===== config.mk =====
export PLATFORM = ihp-sg13g2
export DESIGN_NAME = reg_show_display_flat
export DESIGN_NICKNAME = d
export VERILOG_FILES = /design/src/rtl/reg_show_display_if.sv /design/src/rtl/reg_show_display.sv /design/src/flat_wrapper.sv
export SDC_FILE = /design/constraint.sdc
export NUM_CORES = 1
export LEC_CHECK = 0
export BUFFER_PORTS_ARGS = -buffer_cell sg13g2_buf_2
export CAP_MARGIN = 10
export CORE_MARGIN = 20
export CORE_UTILIZATION = 35
export CTS_CLUSTER_SIZE = 7
export DETAILED_ROUTE_END_ITERATION = 10
export GPL_ROUTABILITY_DRIVEN = 0
export PLACE_DENSITY = 0.64
export SLEW_MARGIN = 25
export SYNTH_ARGS = -nofsm -noshare
export SYNTH_HDL_FRONTEND = slang
export SYNTH_SLANG_ARGS = --single-unit

===== constraint.sdc =====
create_clock -name i_CLK -period 5.2 [get_ports i_CLK]
set_input_delay 1.56 -clock i_CLK [delete_from_list [all_inputs] [get_ports i_CLK]]
set_output_delay 1.56 -clock i_CLK [all_outputs]
set_load 0.01 [all_outputs]

===== src/rtl/reg_show_display_if.sv =====
// reg_show_display_if: register-show strobes/values in, display pins and FIFO status out
interface reg_show_display_if #(
  parameter int FIFO_DEPTH = 4
);
  logic                          i_ShowR1;
  logic                          i_ShowR2;
  logic [7:0]                    i_RegShowing1;
  logic [7:0]                    i_RegShowing2;
  logic [6:0]                    o_SEG;
  logic [3:0]                    o_AN;
  logic                          o_Empty;
  logic                          o_Full;
  logic [$clog2(FIFO_DEPTH):0]   o_Count;
  logic [7:0]                    o_DropCnt;
  modport master (
    output i_ShowR1, i_ShowR2, i_RegShowing1, i_RegShowing2,
    input  o_SEG, o_AN, o_Empty, o_Full, o_Count, o_DropCnt
  );
  modport slave (
    input  i_ShowR1, i_ShowR2, i_RegShowing1, i_RegShowing2,
    output o_SEG, o_AN, o_Empty, o_Full, o_Count, o_DropCnt
  );
endinterface


===== src/rtl/reg_show_display.sv =====
// reg_show_display: queues register-show events and shows each on a 4-digit 7-segment display
module reg_show_display #(
  parameter int SCAN_DIV    = 4,
  parameter int HOLD_CYCLES = 64,
  parameter int FIFO_DEPTH  = 4
) (
  input  logic              i_CLK,
  input  logic              i_RST,
  reg_show_display_if.slave bus
);
  localparam int AW = $clog2(FIFO_DEPTH);
  localparam int CW = AW + 1;
  localparam int SW = SCAN_DIV > 1 ? $clog2(SCAN_DIV) : 1;
  localparam int HW = $clog2(HOLD_CYCLES);
  localparam logic [6:0] HEX [16] = '{
    7'h40, 7'h79, 7'h24, 7'h30, 7'h19, 7'h12, 7'h02, 7'h78,
    7'h00, 7'h10, 7'h08, 7'h03, 7'h46, 7'h21, 7'h06, 7'h0E
  };
  typedef enum logic {IDLE, SHOW} state_t;
  state_t        state_q, state_d;
  logic [8:0]    mem [FIFO_DEPTH];
  logic [AW-1:0] wr_q, wr_d, rd_q, rd_d;
  logic [CW-1:0] count_q, count_d, free;
  logic          empty_q, empty_d, full_q, full_d;
  logic [7:0]    drop_q, drop_d;
  logic [8:0]    drop_sum;
  logic [8:0]    disp_q, disp_d;
  logic [HW-1:0] hold_q, hold_d;
  logic [SW-1:0] scan_q, scan_d;
  logic [1:0]    idx_q, idx_d;
  logic          prev1_q, prev2_q;
  logic [6:0]    seg_q, seg_d;
  logic [3:0]    an_q, an_d;
  logic          e1, e2, push1, push2, pop, hold_end, scan_end;
  // edge detect, overflow arbitration, FIFO bookkeeping, display FSM and scan next-state
  always_comb begin
    e1       = bus.i_ShowR1 & ~prev1_q;
    e2       = bus.i_ShowR2 & ~prev2_q;
    hold_end = hold_q == HW'(HOLD_CYCLES - 1);
    pop      = (count_q != '0) && (state_q == IDLE || hold_end);
    free     = CW'(FIFO_DEPTH) - count_q + CW'(pop);
    push1    = e1 && free != '0;
    push2    = e2 && free > (push1 ? CW'(1) : CW'(0));
    count_d  = count_q + CW'(push1) + CW'(push2) - CW'(pop);
    empty_d  = count_d == '0;
    full_d   = count_d == CW'(FIFO_DEPTH);
    wr_d     = wr_q + AW'(push1) + AW'(push2);
    rd_d     = rd_q + AW'(pop);
    drop_sum = {1'b0, drop_q} + 9'(e1 & ~push1) + 9'(e2 & ~push2);
    drop_d   = drop_sum[8] ? 8'hFF : drop_sum[7:0];
    disp_d   = pop ? mem[rd_q] : disp_q;
    state_d  = pop ? SHOW : state_q;
    hold_d   = pop ? '0 : (state_q == SHOW && !hold_end) ? hold_q + 1'b1 : hold_q;
    scan_end = scan_q == SW'(SCAN_DIV - 1);
    scan_d   = state_q == SHOW ? (scan_end ? '0 : scan_q + 1'b1) : scan_q;
    idx_d    = idx_q + 2'(state_q == SHOW && scan_end);
    an_d     = state_d == SHOW ? ~(4'b1 << idx_d) : 4'hF;
    seg_d    = state_d != SHOW ? 7'h7F :
               idx_d == 2'd3 ? (disp_d[8] ? 7'h24 : 7'h79) :
               idx_d == 2'd2 ? 7'h7F :
               HEX[idx_d[0] ? disp_d[7:4] : disp_d[3:0]];
  end
  // FIFO storage; R2 lands in the slot after R1 when both are kept
  always_ff @(posedge i_CLK) begin
    if (push1) mem[wr_q] <= {1'b0, bus.i_RegShowing1};
    if (push2) mem[wr_q + AW'(push1)] <= {1'b1, bus.i_RegShowing2};
  end
  // state registers; reset wins over any same-cycle push, pop or scan
  always_ff @(posedge i_CLK) begin
    if (i_RST) begin
      state_q <= IDLE;
      wr_q    <= '0;
      rd_q    <= '0;
      count_q <= '0;
      empty_q <= 1'b1;
      full_q  <= 1'b0;
      drop_q  <= '0;
      disp_q  <= '0;
      hold_q  <= '0;
      scan_q  <= '0;
      idx_q   <= '0;
      prev1_q <= 1'b0;
      prev2_q <= 1'b0;
      seg_q   <= 7'h7F;
      an_q    <= 4'hF;
    end else begin
      state_q <= state_d;
      wr_q    <= wr_d;
      rd_q    <= rd_d;
      count_q <= count_d;
      empty_q <= empty_d;
      full_q  <= full_d;
      drop_q  <= drop_d;
      disp_q  <= disp_d;
      hold_q  <= hold_d;
      scan_q  <= scan_d;
      idx_q   <= idx_d;
      prev1_q <= bus.i_ShowR1;
      prev2_q <= bus.i_ShowR2;
      seg_q   <= seg_d;
      an_q    <= an_d;
    end
  end
  assign bus.o_SEG     = seg_q;
  assign bus.o_AN      = an_q;
  assign bus.o_Empty   = empty_q;
  assign bus.o_Full    = full_q;
  assign bus.o_Count   = count_q;
  assign bus.o_DropCnt = drop_q;
endmodule


===== src/flat_wrapper.sv =====
// flat-port wrapper written by rule: the top's interface ports become plain ports
module reg_show_display_flat 
#(
  parameter int SCAN_DIV    = 4,
  parameter int HOLD_CYCLES = 64,
  parameter int FIFO_DEPTH  = 4
)
  (i_CLK, i_RST, bus_i_ShowR1, bus_i_ShowR2, bus_i_RegShowing1, bus_i_RegShowing2, bus_o_SEG, bus_o_AN, bus_o_Empty, bus_o_Full, bus_o_Count, bus_o_DropCnt);
  reg_show_display_if #(.FIFO_DEPTH(FIFO_DEPTH)) bus_i ();
  input  logic i_CLK;
  input  logic i_RST;
  input wire logic [$bits(bus_i.i_ShowR1)-1:0] bus_i_ShowR1;
  input wire logic [$bits(bus_i.i_ShowR2)-1:0] bus_i_ShowR2;
  input wire logic [$bits(bus_i.i_RegShowing1)-1:0] bus_i_RegShowing1;
  input wire logic [$bits(bus_i.i_RegShowing2)-1:0] bus_i_RegShowing2;
  output wire logic [$bits(bus_i.o_SEG)-1:0] bus_o_SEG;
  output wire logic [$bits(bus_i.o_AN)-1:0] bus_o_AN;
  output wire logic [$bits(bus_i.o_Empty)-1:0] bus_o_Empty;
  output wire logic [$bits(bus_i.o_Full)-1:0] bus_o_Full;
  output wire logic [$bits(bus_i.o_Count)-1:0] bus_o_Count;
  output wire logic [$bits(bus_i.o_DropCnt)-1:0] bus_o_DropCnt;
  assign bus_i.i_ShowR1 = bus_i_ShowR1;
  assign bus_i.i_ShowR2 = bus_i_ShowR2;
  assign bus_i.i_RegShowing1 = bus_i_RegShowing1;
  assign bus_i.i_RegShowing2 = bus_i_RegShowing2;
  assign bus_o_SEG = bus_i.o_SEG;
  assign bus_o_AN = bus_i.o_AN;
  assign bus_o_Empty = bus_i.o_Empty;
  assign bus_o_Full = bus_i.o_Full;
  assign bus_o_Count = bus_i.o_Count;
  assign bus_o_DropCnt = bus_i.o_DropCnt;
  reg_show_display #(.SCAN_DIV(SCAN_DIV), .HOLD_CYCLES(HOLD_CYCLES), .FIFO_DEPTH(FIFO_DEPTH)) u_core (.i_CLK(i_CLK), .i_RST(i_RST), .bus(bus_i));
endmodule

==> flow_summary.json, run 1 <==
{
  "grt_overflow": 0,
  "r2r_slack_ps": 3020,
  "synthCells": 486,
  "ant_nets": 0,
  "max_freq_ghz": 0.333,
  "std_cell_rows": 40,
  "violations": "fanout limit",
  "power_frac_clock_pct": 29.9,
  "synth_top_cell_area_share_pct": 50.8,
  "muxShareOfSynthArea_pct": 7.06,
  "clock_latency_ps": 300,
  "grt_max_degree": 17,
  "multi_input_area_sq_mm": 0.00352,
  "synth_area_sq_mm": 0.00830,
  "wirelength_mm": 14.8,
  "dieWidth_microns": 194,
  "cts_resized": 0,
  "clockBufferDepth": 2,
  "min-delay-start": "u_core.bus.o_DropCnt[5]",
  "setup-violations-final": 0,
  "netSwitchingPower_w": 0.000488,
  "grtUsageTotal_pct": 5.49,
  "seqCellArea_sq_mm": 0.00421,
  "timing.rr.start": "u_core.hold_q[1]",
  "p_sw_share_pct": 21.6,
  "synth_area_leaders": "dfrbpq_1, mux4_1, o21ai_1",
  "drv_cap": 0,
  "first_pass_iters": 4,
  "ys_seq_area_share_pct": 50.8,
  "drv_fanout": 1,
  "grt_pass1_vias": 3782,
  "clkSlewWorstSetupHoldPaths_ps": 30,
  "p_per_area_mw_per_mm2": 226,
  "fin_tns_setup_ps": 0,
  "port_buffers": 43,
  "vias_per_cell": 5.73,
  "cts_root_buf": "buf_8",
  "p_int_w": 0.00177,
  "comb_power_share_pct": 17.6,
  "yosysWarningCount": 1,
  "cts_made_buffers": 17,
  "cts.sinks": 86,
  "irDropWorstVdd_v": 0.00234,
  "fillers": 1439,
  "final_nets": 648,
  "crit_type": "in -> reg",
  "num_vias": 3647,
  "whs_path_depth": 2,
  "synth_comb_area_leader": "simple AND/OR/NAND/NOR gates",
  "yosys.area_share.xor_xnor_pct": 3.32,
  "cts_tree": "built",
  "htree_levels": 4,
  "crit_path_end_kind": "register",
  "synth-seq-cells": 86,
  "hold_class": "reg -> reg",
  "hold_viol": 0,
  "whs_ps": 292,
  "startpoint_type": "primary input",
  "cts_setup_buffers": 0,
  "wl_per_cell_microns": 23.2,
  "start_util_pct": 35.7,
  "yosys.area_share.simple_pct": 17.2,
  "syn_to_final_growth_pct": 20.5,
  "power_w": 0.00226,
  "max_slew.worst_pin.slew_ps": 507,
  "seq_power_share_pct": 52.5,
  "coreArea_sq_mm": 0.0232,
  "hold_end": "u_core.bus.o_DropCnt[5]",
  "drc": 0,
  "synth_cell_types": 34,
  "drt-initial-drc-count": 148,
  "grt_pass1_wl_mm": 23.5,
  "dieHeight_microns": 194,
  "num_io_pins": 44,
  "cp.required_ps": 5370,
  "worstPathMaxFanout": 8,
  "rsz0062_at_grt": "false",
  "antennaDiodeCount": 0,
  "slew_headroom_pct": 79.8,
  "fin_crit_sh_pct": 57.8,
  "grt_antenna_before_repair": 0,
  "synth_compound_area_share_pct": 14.8,
  "r2r_end": "u_core.bus.o_SEG[5]",
  "cts_hold_buf": 0,
  "rr_worst_depth": 11,
  "tap_cells": 0,
  "maxSlewViolCount": 0,
  "drive_gt1_share_pct": 11.3,
  "p_leak_nw": 872,
  "finalCriticalPeriod_ps": 3010,
  "cp.arrival_ps": 3180,
  "avgSynthCellArea_sq_um": 17.1,
  "status": "finished, violations left",
  "dp_hpwl_mm": 11.2,
  "yosys.area.top_type": "dfrbpq_1",
  "finClkSkew_ps": 8.57,
  "die-area_sq_mm": 0.0376
}
-- cells in the mapped netlist --
master / n
a21o_1: 5
a221oi_1: 4
and2_1: 12
buf_2: 16
and4_2: 1
nand3_1: 14
a22oi_1: 37
buf_4: 4
mux2_1: 5
buf_8: 1
a21oi_1: 24
nand3b_1: 2
and3_1: 3
nand4_1: 6
mux4_1: 13
nand2b_1: 11
dfrbpq_1: 86
inv_1: 42
xor2_1: 8
nor2b_1: 13
or2_1: 5
nor2_2: 3
nand2_1: 37
and4_1: 1
a21oi_2: 2
o21ai_1: 51
nor2_1: 30
tiehi: 1
nor3_2: 4
nor3_1: 19
buf_1: 13
nor2b_2: 1
xnor2_1: 11
inv_2: 1
-- state kept, by name, indices dropped and copies added, names as in the netlist --
signal / cells
u_core.idx_q: 2
u_core.wr_q: 2
u_core.scan_q: 2
u_core.disp_q: 9
u_core.bus.o_AN: 4
u_core.bus.o_SEG: 7
u_core.rd_q: 2
u_core.hold_q: 6
u_core.bus.o_DropCnt: 8
u_core.bus.o_Count: 3
u_core.prev1_q: 1
u_core.bus.o_Empty: 1
u_core.bus.o_Full: 1
u_core.mem: 36
u_core.state_q: 1
u_core.prev2_q: 1
-- how the worst max path moves through the flow --
stage | from | endpoint | slack, ps | cells past startpoint
2_1_floorplan | bus_i_ShowR1 | u_core.bus.o_DropCnt[6] | 2490 | 10
3_3_place_gp | bus_i_ShowR1 | u_core.mem[2][3] | 2010 | 8
3_5_place_dp | bus_i_ShowR2 | u_core.mem[0][5] | 1910 | 7
4_1_cts | bus_i_ShowR2 | u_core.mem[0][5] | 2220 | 7
5_1_grt | bus_i_ShowR2 | u_core.mem[3][5] | 2090 | 8
6_report | bus_i_ShowR2 | u_core.mem[0][2] | 2190 | 7
-- metrics by stage --
step	util [%]	std cells	instance area (sq um)	worst slack, ps
floorplan	-	571	8920	2490
global placement	39.6	609	9200	2010
detailed placement	39.6	609	9200	1910
CTS	43.1	636	10000	2220
global route	43.1	636	10000	2090
finish	43.1	636	10000	2190
-- layer usage --
metal	vias up	wire length [microns]	global-route usage (%)
Metal1	1969	-	-
Metal2	1629	7680	13.1
Metal3	49	6820	9.21
Metal4	0	268	0
Metal5	-	0	0
-- layout by cell type, fill, tap and decap left out --
cell type / synthesis / layout
a21o_1: 5 / 5
a21oi_1: 24 / 24
a21oi_2: 2 / 2
a221oi_1: 4 / 4
a22oi_1: 37 / 37
and2_1: 12 / 12
and3_1: 3 / 3
and4_1: 1 / 1
and4_2: 1 / 1
buf_1: 13 / 29
buf_16: 0 / 16
buf_2: 16 / 43
buf_8: 1 / 1
dfrbpq_1: 86 / 86
inv_1: 42 / 52
inv_2: 1 / 1
mux2_1: 5 / 5
mux4_1: 13 / 13
nand2_1: 37 / 37
nand2b_1: 11 / 11
nand3_1: 14 / 14
nand3b_1: 2 / 2
nand4_1: 6 / 6
nor2_1: 30 / 30
nor2_2: 3 / 3
nor2b_1: 13 / 13
nor2b_2: 1 / 1
nor3_1: 19 / 19
nor3_2: 4 / 4
o21ai_1: 51 / 51
or2_1: 5 / 5
tiehi: 1 / 86
xnor2_1: 11 / 11
xor2_1: 8 / 8
-- power by group through the flow --
stage	clock (W)	combinational [W]	sequential (W)
final	0.000677	0.000397	0.00119
after global routing	0.000719	0.000442	0.00120
after detailed placement	0	0.000396	0.00120
after floorplan	0	0.000318	0.00117
after CTS	0.000692	0.000398	0.00119
after global placement	0	0.000386	0.00119
-- cells by family after synthesis --
logic type | Yosys count
compound gates | 123
simple gates | 162
mux | 18
buf+inv | 77
flops | 86
xor+xnor | 19
other cells | 1
-- critical path, stage by stage --
cell and delay, ps:
buf_2 60, nor2b_1 300, nand4_1 530, nor2_2 220
buf_1 200, or2_1 220, o21ai_1 90
-- cell type report --
cell class	instances	area share (%)
tie	86	6.24
multi-input combinational	322	35.2
clock inverter	10	0.544
clock buffer	17	7.49
inverter	43	2.36
timing repair buffer	72	6.01
sequential	86	42.1
Power figures use the tool's default switching activity.
==> inputs of run 2 (changes only) <==
Clock period 5.2 ns to 3 ns, I/O delays scaled along.
==> flow_summary.json, run 2 (synthesis results as in run 1) <==
{
  "status": "finished, violations left",
  "violations": "fanout limit",
  "hold_class": "reg -> reg",
  "setup-violations-final": 0,
  "start_util_pct": 35.7,
  "dieHeight_microns": 194,
  "finalCriticalPeriod_ps": 2210,
  "largest_register_ffs": 36,
  "p_per_area_mw_per_mm2": 392,
  "drc": 0,
  "cts_tree": "built",
  "cts_setup_buffers": 0,
  "port_buffers": 43,
  "cts_resized": 0,
  "drt-initial-drc-count": 164,
  "final_nets": 650,
  "num_vias": 3759,
  "grt_pass1_vias": 3818,
  "syn_to_final_growth_pct": 20.7,
  "cts.sinks": 86,
  "cp.arrival_ps": 2370,
  "postLayoutCoreUtil_pct": 43.1,
  "final_cell_mix": "dfrbpq_1, tiehi, inv_1",
  "grt_overflow": 0,
  "fin_tns_setup_ps": 0,
  "wl_per_cell_microns": 23.6,
  "num_io_pins": 44,
  "drv_fanout": 1,
  "worstPathMaxFanout": 8,
  "grt_max_degree": 17,
  "antennaDiodeCount": 0,
  "rsz0062_at_grt": "false",
  "dpl_worst_slack_ps": 534,
  "slew_headroom_pct": 82.3,
  "crit_path_end_kind": "register",
  "std_cell_rows": 40,
  "vias_per_cell": 5.89,
  "clock_latency_ps": 290,
  "dieWidth_microns": 194,
  "hold_viol": 0,
  "htree_levels": 4,
  "ant_nets": 0,
  "max_freq_ghz": 0.453,
  "cts_root_buf": "buf_8",
  "die-area_sq_mm": 0.0376,
  "clkSlewWorstSetupHoldPaths_ps": 30,
  "cts_made_buffers": 17,
  "cts_hold_buf": 0,
  "irDropWorstVdd_v": 0.00611,
  "wirelength_mm": 15.1,
  "cp.required_ps": 3160,
  "first_pass_iters": 4,
  "maxSlewViolCount": 0,
  "grt_antenna_before_repair": 0,
  "top_register": "u_core.mem",
  "startpoint_type": "primary input",
  "coreArea_sq_mm": 0.0232,
  "dp_hpwl_mm": 11.3,
  "fin_crit_sh_pct": 73.5,
  "drive_gt1_share_pct": 11.3,
  "finClkSkew_ps": 4.28,
  "crit_type": "in -> reg",
  "clockBufferDepth": 2,
  "worst_slack_ps": 794,
  "grtUsageTotal_pct": 5.59,
  "whs_ps": 297,
  "tap_cells": 0,
  "grt_pass1_wl_mm": 24.0,
  "drv_cap": 0,
  "max_slew.worst_pin.slew_ps": 443,
  "p_leak_nw": 878
}
==> run 2: changes by cell type in the layout (fill, tap and decap cells not counted), sizes merged <==
cell,delta
buf,+2
==> run 2: report_power, final <==
part / switching [W] / internal (W) / total [W]
logic: 0.000372 / 0.000324 / 0.000696
registers: 0.000115 / 0.00194 / 0.00206
clock network: 0.000361 / 0.000807 / 0.00117
==> run 2: worst max-delay path, cell delays in order <==
cell     delay (ps)
buf_2            60
nor2b_1         110
buf_1           170
nand4_1         170
nand4_1         130
buf_1           180
a21oi_1         130
o21ai_1         140
buf_1           200
a22oi_1         120
o21ai_1          50
==> run 2: path summary, 6_finish.rpt <==
path,from,to,slack (ps),cells past startpoint
setup / recovery,bus_i_ShowR1,u_core.mem[3][6],790,11
hold reg to reg,u_core.disp_q[5],u_core.disp_q[5],300,2
hold / removal,u_core.disp_q[5],u_core.disp_q[5],300,2
setup reg to reg,u_core.hold_q[1],u_core.bus.o_SEG[5],850,12
==> run 2: cell type report <==
| cell class | instances | area, sq um |
|---|---|---|
| Tie cell | 86 | 624 |
| Timing Repair Buffer | 74 | 615 |
| Clock buffer | 17 | 749 |
| Sequential cell | 86 | 4210 |
| Multi-Input combinational cell | 322 | 3520 |
| Fill cell | 1409 | 13200 |
| Clock inverter | 10 | 54.4 |
| Inverter | 43 | 236 |
==> run 2: per-stage QoR <==
stage	instances	cell area [sq um]	power, W
after floorplan	571	8920	0.00258
after detailed placement	611	9210	0.00277
after global placement	611	9210	0.00273
final	638	10000	0.00392
after CTS	638	10000	0.00395
after global routing	638	10000	0.00409
==> run 2: metal layers <==
layer / routed length, microns / GRT usage, %
Metal3: 6600 / 9.05
Metal5: 60 / 0.0852
Metal2: 8070 / 13.6
Metal4: 347 / 0.0840
==> inputs of run 3 (changes only) <==
Settings changed: PLACE_DENSITY 0.64 to 0.66.
Clock period 3 ns to 1.9 ns, I/O delays scaled along.
==> flow_summary.json, run 3 (synthesis results as in run 1) <==
{
  "status": "finished, violations left",
  "violations": "fanout limit",
  "cp.arrival_ps": 1970,
  "grt_pass1_wl_mm": 24.3,
  "worstPathMaxFanout": 7,
  "port_buffers": 43,
  "p_leak_nw": 858,
  "rr_worst_depth": 10,
  "maxSlewViolCount": 0,
  "start_util_pct": 35.7,
  "final_cell_mix": "dfrbpq_1, tiehi, inv_1, buf_2, o21ai_1",
  "cts_resized": 0,
  "clockBufferDepth": 2,
  "r2r_end": "u_core.bus.o_SEG[0]",
  "cts_tree": "built",
  "syn_to_final_growth_pct": 24.0,
  "power_w": 0.00626,
  "vias_per_cell": 5.64,
  "fillers": 1421,
  "antennaDiodeCount": 0,
  "grt_antenna_before_repair": 0,
  "netSwitchingPower_w": 0.00136,
  "rsz0062_at_grt": "false",
  "final_nets": 675,
  "seq_power_share_pct": 51.8,
  "coreArea_sq_mm": 0.0232,
  "cts_hold_buf": 0,
  "hold_class": "reg -> reg",
  "wl_per_cell_microns": 22.9,
  "hold_viol": 0,
  "drv_cap": 0,
  "clkSlewWorstSetupHoldPaths_ps": 30,
  "seqCellArea_sq_mm": 0.00421,
  "finalCriticalPeriod_ps": 1790,
  "drv_fanout": 1,
  "drt-initial-drc-count": 127,
  "finClkSkew_ps": 16.8,
  "comb_power_share_pct": 18.6,
  "ant_nets": 0,
  "first_pass_iters": 4,
  "grtUsageTotal_pct": 5.67,
  "dp_hpwl_mm": 11.6,
  "postLayoutCoreUtil_pct": 44.3,
  "num_vias": 3739,
  "r2r_slack_ps": 110,
  "irDropWorstVdd_v": 0.0116,
  "dieHeight_microns": 194,
  "slew_headroom_pct": 88.1,
  "cp.required_ps": 2090,
  "grt_max_degree": 17,
  "max_freq_ghz": 0.560,
  "grt_overflow": 0,
  "timing.rr.start": "u_core.hold_q[1]",
  "p_per_area_mw_per_mm2": 608,
  "cts_setup_buffers": 0,
  "fin_tns_setup_ps": 0,
  "cts_root_buf": "buf_8",
  "p_int_w": 0.00490,
  "num_io_pins": 44,
  "htree_levels": 4,
  "fin_crit_sh_pct": 94.0,
  "drc": 0,
  "setup-violations-final": 0,
  "metal2_length_mm": 8.36,
  "multi_input_area_sq_mm": 0.00352,
  "max_slew.worst_pin.slew_ps": 298,
  "p_sw_share_pct": 21.7,
  "tap_cells": 0,
  "worstSetupEndpoint": "u_core.bus.o_SEG[0]",
  "crit_type": "reg -> reg",
  "clock_latency_ps": 300,
  "std_cell_rows": 40,
  "critPathLaunch": "u_core.hold_q[1]",
  "whs_ps": 297,
  "die-area_sq_mm": 0.0376,
  "metal3_length_mm": 6.65,
  "top_register": "u_core.mem",
  "wirelength_mm": 15.2,
  "crit_path_end_kind": "register",
  "cts_made_buffers": 17,
  "drive_gt1_share_pct": 13.0,
  "dr_wl_metal4_microns": 205,
  "startpoint_type": "register",
  "dieWidth_microns": 194,
  "top_layer_used": "Metal4",
  "cts.sinks": 86,
  "power_frac_clock_pct": 29.6,
  "largest_register_ffs": 36,
  "grt_pass1_vias": 3862
}
[run 3: cell types whose count changed in the layout (fill, tap and decap cells not counted), sizes merged]
cell / before / now
buf: 91 / 116
[run 3: critical path: stages (launching register included)]
cell	delay, ps
dfrbpq_1	220
and4_2	220
a21oi_2	110
buf_2	150
nor2_2	170
buf_1	170
mux2_1	200
and2_1	110
and2_1	130
a21oi_1	110
a21o_1	90
[run 3: area by class of cell]
cell class / count / share of cell area, %
sequential: 86 / 40.9
multi-input combinational: 322 / 34.2
timing repair buffer: 99 / 8.69
clock buffer: 17 / 7.28
tie: 86 / 6.06
inverter: 43 / 2.29
clock inverter: 10 / 0.529
[run 3: power by group through the flow]
stage	Sequential (W)	Clock [W]	Combinational, W
after global placement	0.00326	0	0.00112
after global routing	0.00328	0.00196	0.00129
after CTS	0.00325	0.00189	0.00116
after detailed placement	0.00327	0	0.00115
final	0.00324	0.00185	0.00116
after floorplan	0.00320	0	0.000870
[run 3: how the worst min path moves through the flow]
| stage | startpoint | endpoint | slack, ps | cells after the start |
|---|---|---|---|---|
| global placement | u_core.hold_q[5] | u_core.hold_q[5] | 280 | 2 |
| CTS | u_core.mem[0][3] | u_core.mem[0][3] | 300 | 2 |
| finish | u_core.mem[0][8] | u_core.mem[0][8] | 300 | 2 |
| floorplan | u_core.hold_q[5] | u_core.hold_q[5] | 270 | 2 |
| detailed placement | u_core.mem[0][3] | u_core.mem[0][3] | 290 | 2 |
| global route | u_core.mem[2][1] | u_core.mem[2][1] | 320 | 2 |
[run 3: routing by layer]
| metal | vias to the layer above | GRT usage (%) |
|---|---|---|
| Metal2 | 1663 | 14.3 |
| Metal5 | - | 0 |
| Metal1 | 2028 | - |
| Metal4 | 0 | 0 |
| Metal3 | 48 | 8.93 |
[run 3: through the flow]
stage / instance area, sq um / setup WS (ps) / std cells
2_1_floorplan: 8920 / 176 / 571
3_3_place_gp: 9470 / 47.4 / 633
3_5_place_dp: 9470 / -6.81 / 633
4_1_cts: 10300 / 108 / 660
5_1_grt: 10300 / 9.28 / 663
6_report: 10300 / 115 / 663
